## src/rtl/dm_stream_dma_if.sv

```systemverilog
// dm_stream_dma_if: command, write-stream, read-stream and data-memory signals of the stream DMA.
interface dm_stream_dma_if #(parameter int DM_AW = 10, parameter int DM_DW = 32);
  logic             cmd_vld, cmd_rdy, cmd_wr;
  logic [DM_AW-1:0] cmd_addr;
  logic [DM_AW:0]   cmd_len;
  logic [DM_DW-1:0] s_data;
  logic             s_vld, s_rdy;
  logic [DM_DW-1:0] m_data;
  logic             m_vld, m_rdy;
  logic [DM_AW-1:0] mem_addr;
  logic [DM_DW-1:0] mem_wdata, mem_rdata;
  logic             mem_wr_en, mem_rd_en, mem_rdata_vld;
  logic             done, err;
  modport master (
    input  cmd_vld, cmd_wr, cmd_addr, cmd_len, s_data, s_vld, m_rdy, mem_rdata, mem_rdata_vld,
    output cmd_rdy, s_rdy, m_data, m_vld, mem_addr, mem_wdata, mem_wr_en, mem_rd_en, done, err
  );
  modport slave (
    output cmd_vld, cmd_wr, cmd_addr, cmd_len, s_data, s_vld, m_rdy, mem_rdata, mem_rdata_vld,
    input  cmd_rdy, s_rdy, m_data, m_vld, mem_addr, mem_wdata, mem_wr_en, mem_rd_en, done, err
  );
endinterface

```

## src/rtl/dm_stream_dma.sv

```systemverilog
// dm_stream_dma: stream<->data-memory DMA with credit-limited read-return buffer.
// Define DM_DMA_ERR_EN to build the sticky address-wrap / spurious-read-data error flag.
module dm_stream_dma #(
  parameter int DM_AW    = 10,
  parameter int DM_DW    = 32,
  parameter int RB_DEPTH = 4
) (
  input logic clk,
  input logic rst_n,
  dm_stream_dma_if.master bus
);
  localparam int RB_AW = $clog2(RB_DEPTH);
  localparam logic [RB_AW+1:0] RB_LIM = (RB_AW+2)'(RB_DEPTH);
  typedef enum logic [1:0] {IDLE, WRITE, READ, DRAIN} state_t;
  state_t           state_q, state_d;
  logic [DM_AW-1:0] cnt_q, cnt_d, addr_q, addr_d;
  logic [DM_AW:0]   rem_q, rem_d;
  logic [DM_DW-1:0] wdata_q, wdata_d;
  logic             wr_en_q, wr_en_d, rd_en_q, rd_en_d, s_rdy_q, s_rdy_d, done_q, done_d;
  logic [RB_AW:0]   wp_q, wp_d, rp_q, rp_d, out_q, out_d, occ;
  logic [RB_AW+1:0] credit;
  logic [DM_DW-1:0] rb_q [RB_DEPTH];
  logic             rb_we, pop;
  assign occ    = wp_q - rp_q;
  assign credit = {1'b0, out_q} + {1'b0, occ};
  // Returned data is only accepted against a read still owed, which also drops stale data after reset.
  assign rb_we  = bus.mem_rdata_vld && out_q != '0;
  assign pop    = bus.m_vld && bus.m_rdy;
  always_comb begin
    state_d = state_q;
    cnt_d   = cnt_q;
    rem_d   = rem_q;
    addr_d  = addr_q;
    wdata_d = '0;
    wr_en_d = 1'b0;
    rd_en_d = 1'b0;
    s_rdy_d = 1'b0;
    done_d  = 1'b0;
    case (state_q)
      IDLE: if (bus.cmd_vld) begin
        cnt_d   = bus.cmd_addr;
        rem_d   = bus.cmd_len;
        done_d  = bus.cmd_len == '0;
        s_rdy_d = bus.cmd_len != '0 && bus.cmd_wr;
        state_d = bus.cmd_len == '0 ? IDLE : bus.cmd_wr ? WRITE : READ;
      end
      WRITE: begin
        if (bus.s_vld && s_rdy_q) begin
          wr_en_d = 1'b1;
          addr_d  = cnt_q;
          wdata_d = bus.s_data;
          cnt_d   = cnt_q + DM_AW'(1);
          rem_d   = rem_q - (DM_AW+1)'(1);
          done_d  = rem_d == '0;
          state_d = rem_d == '0 ? IDLE : WRITE;
        end
        s_rdy_d = rem_d != '0;
      end
      READ: begin
        rd_en_d = rem_q != '0 && credit < RB_LIM;
        if (rd_en_d) begin
          addr_d = cnt_q;
          cnt_d  = cnt_q + DM_AW'(1);
          rem_d  = rem_q - (DM_AW+1)'(1);
        end
        state_d = rem_d == '0 ? DRAIN : READ;
      end
      DRAIN: if (pop && occ == (RB_AW+1)'(1) && out_q == '0) begin
        state_d = IDLE;
        done_d  = 1'b1;
      end
      default: state_d = IDLE;
    endcase
    wp_d  = wp_q + (RB_AW+1)'(rb_we);
    rp_d  = rp_q + (RB_AW+1)'(pop);
    out_d = out_q + (RB_AW+1)'(rd_en_d) - (RB_AW+1)'(rb_we);
  end
  always_ff @(posedge clk or negedge rst_n)
    if (!rst_n) begin
      state_q <= IDLE;
      cnt_q   <= '0;
      rem_q   <= '0;
      addr_q  <= '0;
      wdata_q <= '0;
      wr_en_q <= 1'b0;
      rd_en_q <= 1'b0;
      s_rdy_q <= 1'b0;
      done_q  <= 1'b0;
      wp_q    <= '0;
      rp_q    <= '0;
      out_q   <= '0;
    end else begin
      state_q <= state_d;
      cnt_q   <= cnt_d;
      rem_q   <= rem_d;
      addr_q  <= addr_d;
      wdata_q <= wdata_d;
      wr_en_q <= wr_en_d;
      rd_en_q <= rd_en_d;
      s_rdy_q <= s_rdy_d;
      done_q  <= done_d;
      wp_q    <= wp_d;
      rp_q    <= rp_d;
      out_q   <= out_d;
    end
  always_ff @(posedge clk)
    if (rb_we) rb_q[wp_q[RB_AW-1:0]] <= bus.mem_rdata;
  assign bus.cmd_rdy   = state_q == IDLE;
  assign bus.s_rdy     = s_rdy_q;
  assign bus.m_vld     = occ != '0;
  assign bus.m_data    = rb_q[rp_q[RB_AW-1:0]];
  assign bus.mem_addr  = addr_q;
  assign bus.mem_wdata = wdata_q;
  assign bus.mem_wr_en = wr_en_q;
  assign bus.mem_rd_en = rd_en_q;
  assign bus.done      = done_q;
`ifdef DM_DMA_ERR_EN
  logic err_q, err_d;
  assign err_d = err_q || ((wr_en_d || rd_en_d) && cnt_q == '1) || (bus.mem_rdata_vld && out_q == '0);
  always_ff @(posedge clk or negedge rst_n)
    if (!rst_n) err_q <= 1'b0;
    else        err_q <= err_d;
  assign bus.err = err_q;
`else
  assign bus.err = 1'b0;
`endif
endmodule

```

## src/flat_wrapper.sv

```systemverilog
// flat-port wrapper written by rule: the top's interface ports become plain ports
module dm_stream_dma_flat 
#(
  parameter int DM_AW    = 10,
  parameter int DM_DW    = 32,
  parameter int RB_DEPTH = 4
)
  (clk, rst_n, bus_cmd_vld, bus_cmd_wr, bus_cmd_addr, bus_cmd_len, bus_s_data, bus_s_vld, bus_m_rdy, bus_mem_rdata, bus_mem_rdata_vld, bus_cmd_rdy, bus_s_rdy, bus_m_data, bus_m_vld, bus_mem_addr, bus_mem_wdata, bus_mem_wr_en, bus_mem_rd_en, bus_done, bus_err);
  dm_stream_dma_if #(.DM_AW(DM_AW), .DM_DW(DM_DW)) bus_i ();
  input logic clk;
  input logic rst_n;
  input wire logic [$bits(bus_i.cmd_vld)-1:0] bus_cmd_vld;
  input wire logic [$bits(bus_i.cmd_wr)-1:0] bus_cmd_wr;
  input wire logic [$bits(bus_i.cmd_addr)-1:0] bus_cmd_addr;
  input wire logic [$bits(bus_i.cmd_len)-1:0] bus_cmd_len;
  input wire logic [$bits(bus_i.s_data)-1:0] bus_s_data;
  input wire logic [$bits(bus_i.s_vld)-1:0] bus_s_vld;
  input wire logic [$bits(bus_i.m_rdy)-1:0] bus_m_rdy;
  input wire logic [$bits(bus_i.mem_rdata)-1:0] bus_mem_rdata;
  input wire logic [$bits(bus_i.mem_rdata_vld)-1:0] bus_mem_rdata_vld;
  output wire logic [$bits(bus_i.cmd_rdy)-1:0] bus_cmd_rdy;
  output wire logic [$bits(bus_i.s_rdy)-1:0] bus_s_rdy;
  output wire logic [$bits(bus_i.m_data)-1:0] bus_m_data;
  output wire logic [$bits(bus_i.m_vld)-1:0] bus_m_vld;
  output wire logic [$bits(bus_i.mem_addr)-1:0] bus_mem_addr;
  output wire logic [$bits(bus_i.mem_wdata)-1:0] bus_mem_wdata;
  output wire logic [$bits(bus_i.mem_wr_en)-1:0] bus_mem_wr_en;
  output wire logic [$bits(bus_i.mem_rd_en)-1:0] bus_mem_rd_en;
  output wire logic [$bits(bus_i.done)-1:0] bus_done;
  output wire logic [$bits(bus_i.err)-1:0] bus_err;
  assign bus_i.cmd_vld = bus_cmd_vld;
  assign bus_i.cmd_wr = bus_cmd_wr;
  assign bus_i.cmd_addr = bus_cmd_addr;
  assign bus_i.cmd_len = bus_cmd_len;
  assign bus_i.s_data = bus_s_data;
  assign bus_i.s_vld = bus_s_vld;
  assign bus_i.m_rdy = bus_m_rdy;
  assign bus_i.mem_rdata = bus_mem_rdata;
  assign bus_i.mem_rdata_vld = bus_mem_rdata_vld;
  assign bus_cmd_rdy = bus_i.cmd_rdy;
  assign bus_s_rdy = bus_i.s_rdy;
  assign bus_m_data = bus_i.m_data;
  assign bus_m_vld = bus_i.m_vld;
  assign bus_mem_addr = bus_i.mem_addr;
  assign bus_mem_wdata = bus_i.mem_wdata;
  assign bus_mem_wr_en = bus_i.mem_wr_en;
  assign bus_mem_rd_en = bus_i.mem_rd_en;
  assign bus_done = bus_i.done;
  assign bus_err = bus_i.err;
  dm_stream_dma #(.DM_AW(DM_AW), .DM_DW(DM_DW), .RB_DEPTH(RB_DEPTH)) u_core (.clk(clk), .rst_n(rst_n), .bus(bus_i));
endmodule
```

## config.mk

```make
export PLATFORM = asap7
export DESIGN_NAME = dm_stream_dma_flat
export DESIGN_NICKNAME = d
export VERILOG_FILES = /design/src/rtl/dm_stream_dma_if.sv /design/src/rtl/dm_stream_dma.sv /design/src/flat_wrapper.sv
export SDC_FILE = /design/constraint.sdc
export NUM_CORES = 1
export LEC_CHECK = 0
export ABC_AREA = 1
export BUFFER_PORTS_ARGS = -buffer_cell BUFx2_ASAP7_75t_R
export CAP_MARGIN = 20
export CORE_UTILIZATION = 51
export CORNER = BC
export DETAILED_ROUTE_END_ITERATION = 8
export PLACE_DENSITY = 0.77
export SLEW_MARGIN = 25
export SYNTH_ARGS = -nofsm -noshare
export SYNTH_HDL_FRONTEND = slang
export SYNTH_SLANG_ARGS = --single-unit
export TNS_END_PERCENT = 10
```

## constraint.sdc

```tcl
# times in ps, capacitances in fF
create_clock -name clk -period 380 [get_ports clk]
set_input_delay 57 -clock clk [delete_from_list [all_inputs] [get_ports clk]]
set_output_delay 57 -clock clk [all_outputs]
set_load 0.5 [all_outputs]
```

==> impl_results.md, run 1 <==
* Final setup fails at 0
* Post-Syn Area per Cell at ~0.13 um2
* DRC violation count after routing at 0
* Max_slew headroom at 0.556
* Sequential share of the synthesized area at 0.457
* Die Height at ~19 um
* TritonRoute pass-1 iters at 4
* CTS tree: done
* Crit-path max FO at 9
* Largest net degree at the start of global routing at 70
* Fin util at 0.614
* Root buf cell: BUFx4
* Crit path time final at roughly 350 ps
* Clock transition at path regs at 12 ps
* Die Area at between 300 and 400 um2
* Reg area at roughly 67 um2
* Worst Skew at roughly 6.0 ps
* Static leakage at around 92 nW
* Syn. warnings at 1
* Worst endpoint required time at ~440 ps
* Gp weighted congestion at about 0.55
* TritonCTS buffer count at 25
* Initial Utilization at 0.518
* # rows at between 60 and 70
* Synthesized area at 146 um2
* Clock Latency Late Sink at just over 70 ps
* Clk buf depth at 3
* Yosys top cell by area: DFFHQNx1
* Width of the die at around 19 um
* Hold Path Class: input port to flip-flop
* Period utilization at 0.925
* Status: complete, no violations
* Core Footprint at ~280 um2
* FF-to-FF setup slack at about 28 ps
* Power per cell area at roughly 30000 mW/mm2
* Num ports at between 150 and 200
* Antenna cell count at 0
* Post-synth top flop: DFFHQNx1
* FMAX at between 2 and 3 GHz
* IR drop worst, VDD at approximately 0.0092 V
* Number of synthesized register bits at a little over 200
* Final slew viol count at 0
* Most frequent cells in the layout: 282 x AO21x1, 246 x BUFx2, 179 x NOR2x1, 128 x DFFHQNx1, 91 x INVx1
* Layout Nets at about 1500
* Synth Instances at between 1000 and 1500
* Synth cell types at 46
* Port bufs at between 150 and 200
* Post-detailed-route via-to-cell ratio at 6.72
* Share of the synthesized area in the top cell type at 0.255
* Share of cells above drive strength 1 at 0.274
* Setup tns final at 0 ps
* CP Launch Type: flip-flop
* DR iter-0 viols at between 300 and 400
* Clock sink total at approximately 200
* Max Cap Viol at 0
* Asr flop ratio synth at 0.379
* Routed via count at 10300
* DP HPWL at roughly 2000 um
* RSZ-0062 raised after global routing: no
* Post-CTS setup buffer count at 0
* Vias in the first global route at 9722
* Commonest non-fill, non-tap cell in the layout: AO21x1
* Arr. time, crit path at between 400 and 500 ps
* Multi-input logic area at 69.6 um2
* H-tree depth at 1
* Worst-Margin Slew at approximately 140 ps
* DR WL/cell at around 1.9 um
* Critical path class: flip-flop to flip-flop
* Synth area leaders: DFFHQNx1 25%, DFFASRHQNx1 20%, AO21x1 17%
* Filler Cell Count at 1493
* First-pass GRT wire length at between 4000 and 5000 um
* CP Capture Type: flip-flop
* Area Overhead vs Synth at 18.6%
* Total congestion overflow at 0
* GRT Overall Usage at 0.0978
* Final Hold Vio Count at 0
* Final WL at just under 3000 um
* Post-route ant nets at 0
[kinds of logic after synthesis]
group,after synthesis,share of synthesized area
AOI/OAI and AO/OA,351,0.226
xor gates and xnor gates,23,0.0255
adders and majority gates,3,0.00368
buffers and inverters,165,0.0682
DFF,206,0.457
and+or+nand+nor,348,0.219
other,2,0.000597
[metrics by stage]
stage / instances / worst slack [ps] / cell area, um2 / hold slack [ps] / total power, mW
after global routing: 1528 / 12.1 / 174 / 0.112 / 5.31
after detailed placement: 1417 / 32.2 / 162 / 40.0 / 4.41
after global placement: 1417 / 39.1 / 162 / 39.8 / 4.39
after floorplan: 1175 / 9.88 / 150 / 38.3 / 4.01
after CTS: 1507 / 27.5 / 172 / 0.0425 / 5.14
final: 1528 / 28.4 / 174 / 3.28 / 5.13
[path summary, 6_finish.rpt]
check | startpoint | to | depth (start not counted)
setup / recovery | u_core.wp_q[0] | u_core.out_q[1] | 14
hold / removal | bus_mem_rdata[8] | u_core.rb_q[3][8] | 2
setup reg to reg | u_core.wp_q[0] | u_core.out_q[1] | 14
hold reg to reg | u_core.cnt_q[7] | u_core.cnt_q[7] | 1
max in group asynchronous | rst_n | u_core.bus.mem_wdata[30] | 2
min in group asynchronous | rst_n | u_core.bus.mem_addr[9] | 1
[critical path, cell delays in order (launching register included)]
cell	delay (ps)
DFFASRHQNx1	56
INVx1	24
NOR2x1	15
FAx1	40
INVx1	17
OAI21x1	16
INVx1	11
OAI21x1	9
NOR2x2	19
NAND2x2	29
NOR2x1	17
XOR2x2	31
NOR2x1	10
FAx1	31
INVx1	10
[report_power, final]
part           switching (mW)  total [mW]  internal [mW]  leakage, nW
clock network           0.296       0.724          0.429         5.61
logic                    1.34        2.65           1.31         58.0
registers               0.309        1.75           1.44         28.6
total                    1.95        5.13           3.18         92.1
[cells in the mapped netlist, types with 3 or more instances]
library cell / number
BUFx2: 60
DFFASRHQNx1: 78
NAND2x1: 76
BUFx6f: 3
AND3x1: 43
NOR2x2: 6
NAND2x2: 4
BUFx3: 4
AOI22x1: 7
AOI21x1: 11
OR3x1: 4
OR2x2: 5
OA211x2: 3
AO221x1: 6
NAND3x1: 4
OA21x2: 12
OA22x2: 5
DFFHQNx1: 128
AND2x2: 18
NOR2x1: 181
AO21x1: 282
OAI21x1: 20
XOR2x2: 19
INVx1: 91
[layout make-up]
cell class                 count  share of cell area
timing repair buffer         253               0.110
inverter                      95              0.0250
tap                          124              0.0208
clock inverter                 3             0.00117
tie                           79              0.0199
sequential                   206               0.385
clock buffer                  43              0.0373
multi-input combinational    725               0.401
[sequential cells by signal (all words and copies together), names as in the netlist]
register              count
u_core.bus.done           1
u_core.bus.mem_addr      10
u_core.bus.mem_rd_en      1
u_core.bus.mem_wdata     32
u_core.bus.mem_wr_en      1
u_core.bus.s_rdy          1
u_core.cnt_q             10
u_core.out_q              3
u_core.rb_q             128
u_core.rem_q             11
u_core.rp_q               3
u_core.state_q            2
u_core.wp_q               3
[routing by layer]
metal  global-route usage  wire [um]
M7                      0          0
M5                 0.0345        143
M2                  0.224       1080
M3                  0.198       1440
M6                      0          0
M4                 0.0219        278
[timing repair]
item                                   in CTS  in global routing
gates resized for setup                     0                  0
hold buffers                               44                 21
setup endpoints to repair                   0                  0
endpoints found under the hold margin      57                 73
(Power assumes the default switching activity.)
==> run 2, diff against run 1 <==
--- a/config.mk
+++ b/config.mk
@@ -10,6 +10,7 @@
 export CAP_MARGIN = 20
-export CORE_UTILIZATION = 51
+export CORE_ASPECT_RATIO = 1.25
+export CORE_UTILIZATION = 52
 export CORNER = BC
 export DETAILED_ROUTE_END_ITERATION = 8
-export PLACE_DENSITY = 0.77
+export PLACE_DENSITY = 0.78
 export SLEW_MARGIN = 25
==> constraint.sdc (replaced) <==
# times in ps, capacitances in fF
create_clock -name clk -period 380 [get_ports clk]
set_input_delay 76 -clock clk [delete_from_list [all_inputs] [get_ports clk]]
set_output_delay 76 -clock clk [all_outputs]
set_load 0.5 [all_outputs]
==> impl_results.md, run 2 (synthesis gave the netlist of run 1 again) <==
* Multi-input logic area at 69.6 um2 (unchanged)
* Crit path time final at 357 ps (+5.54 ps)
* DR WL/cell at 1.90 um (-1.1%)
* Critical path class: flip-flop to primary output
* # resized after CTS at 0 (unchanged)
* Width of the die at 17.0 um (-10%)
* DR iter-0 viols at 218 (-31%)
* Final setup fails at 0 (unchanged)
* Static leakage at 88.2 nW (-4.3%)
* Share of cells above drive strength 1 at 0.238 (-0.0364)
* Max reg flops at 128 (unchanged)
* Cell area after layout at 168 um2 (-3.1%)
* Max_slew headroom at 0.378 (-0.178)
* Setup tns final at 0 ps (unchanged)
* Largest net degree at the start of global routing at 70 (unchanged)
* Final WL at 2810 um (-4.6%)
* Root buf cell: BUFx4
* Power per cell area at 29800 mW/mm2 (+0.82%)
* Vias in the first global route at 9646 (-0.78%)
* Core Footprint at 279 um2 (-1.5%)
* TritonCTS buffer count at 23 (-8.0%)
* Antenna cell count at 0 (unchanged)
* Final slew viol count at 0 (unchanged)
* H-tree depth at 1 (unchanged)
* Max Cap Viol at 0 (unchanged)
* RSZ-0062 raised after global routing: no
* GRT busiest layer: M2
* Final WS setup at 22.9 ps (-5.54 ps)
* Die Height at 20.8 um (+9.6%)
* Area Overhead vs Synth at 14.9%
* Placement-stage cell area at 163 um2 (+0.28%)
* Commonest non-fill, non-tap cell in the layout: AO21x1
* Total congestion overflow at 0 (unchanged)
* DP HPWL at 1970 um (-0.28%)
* Layout Nets at 1414 (-4.4%)
* Routed via count at 9733 (-5.2%)
* CP Capture Type: primary output
* Clock transition at path regs at 13 ps (about the same)
* Hold Buf Count CTS at 0 (-100%)
* CP Launch Type: flip-flop
* Worst Skew at 5.45 ps (-0.582 ps)
* Filler Cell Count at 1515 (+1.5%)
* Final Hold Vio Count at 0 (unchanged)
* WHS at 12.5 ps (+9.18 ps)
* # rows at 69 (+11%)
* Reg area at 66.9 um2 (unchanged)
* CTS tree: done
* IR drop worst, VDD at 0.0104 V (+13%)
* Hold Path Class: input port to flip-flop
* Worst-Margin Slew at 199 ps (+56.9 ps)
* Post-route ant nets at 0 (unchanged)
* FMAX at 2.80 GHz (-1.6%)
* Setup slack at placement at 32.7 ps (+0.465 ps)
* M3 usage at 0.205 (+0.00727)
* Die Area at 353 um2 (-1.6%)
* Status: complete, no violations
* Clock Latency Late Sink at 72 ps (about the same)
* M4 global-route usage at 0.0212 (-0.000618)
* Port bufs at 171 (unchanged)
* Gp weighted congestion at 0.555 (+1.4%)
* Clock sink total at 206 (unchanged)
* Post-detailed-route via-to-cell ratio at 6.60 (-1.8%)
* Most frequent cells in the layout: 282 x AO21x1, 179 x NOR2x1, 179 x BUFx2, 128 x DFFHQNx1, 91 x INVx1
* GRT Overall Usage at 0.0972 (-0.000647)
* Clk buf depth at 3 (unchanged)
* Initial Utilization at 0.526 (+0.00793)
* DRC violation count after routing at 0 (unchanged)
* First-pass GRT wire length at 4570 um (-2.4%)
* M2 usage at 0.210 (-0.0141)
* Final Power at 5.01 mW (-2.3%)
* Period utilization at 0.940 (+0.0146)
* Worst endpoint required time at 304 ps (-132 ps)
* Post-CTS setup buffer count at 0 (unchanged)
* Arr. time, crit path at 281 ps (-127 ps)
* Num ports at 173 (unchanged)
* TritonRoute pass-1 iters at 3 (-1)
* Crit-path max FO at 69 (+60)
-- run 2: power by group --
| group | total, mW | leakage, nW | switching, mW | internal [mW] |
|---|---|---|---|---|
| combinational | 2.63 | 55.1 | 1.33 | 1.30 |
| sequential | 1.75 | 28.6 | 0.310 | 1.44 |
| clock | 0.628 | 4.50 | 0.285 | 0.342 |
-- run 2: worst paths after layout --
path | start | end | slack [ps] | cells after the start
min reg2reg | u_core.cnt_q[7] | u_core.cnt_q[7] | 41 | 1
min | bus_s_data[2] | u_core.bus.mem_wdata[2] | 12 | 2
min in group asynchronous | rst_n | u_core.rem_q[0] | 29 | 1
max | u_core.rp_q[0] | bus_m_data[27] | 23 | 7
max in group asynchronous | rst_n | u_core.cnt_q[3] | 271 | 2
max reg2reg | u_core.wp_q[0] | u_core.out_q[1] | 28 | 14
-- run 2: area by class of cell --
type / instances / area share
tie: 79 / 0.0205
inverter: 95 / 0.0257
timing repair buffer: 190 / 0.0857
sequential: 206 / 0.397
tap: 138 / 0.0239
multi-input combinational: 725 / 0.414
clock inverter: 3 / 0.00130
clock buffer: 39 / 0.0315
-- run 2: stage by stage --
step                      utilization  std cells
after floorplan                     -       1175
after global placement          0.584       1433
after detailed placement        0.584       1433
after CTS                       0.604       1475
after global routing            0.604       1475
final                           0.604       1475
-- run 2: worst max-delay path, stage by stage, from the launching register on --
cell         delay [ps]
DFFASRHQNx1          48
BUFx6f               25
INVx1                15
BUFx6f               24
AO21x1               30
AO21x1               17
NAND2x1               9
BUFx2                13
-- run 2: metal layers --
| metal | routed length (um) | up-vias |
|---|---|---|
| M1 | - | 3940 |
| M2 | 995 | 5159 |
| M3 | 1420 | 483 |
| M4 | 229 | 151 |
| M5 | 166 | 0 |
| M6 | 0 | 0 |
| M7 | 0 | - |
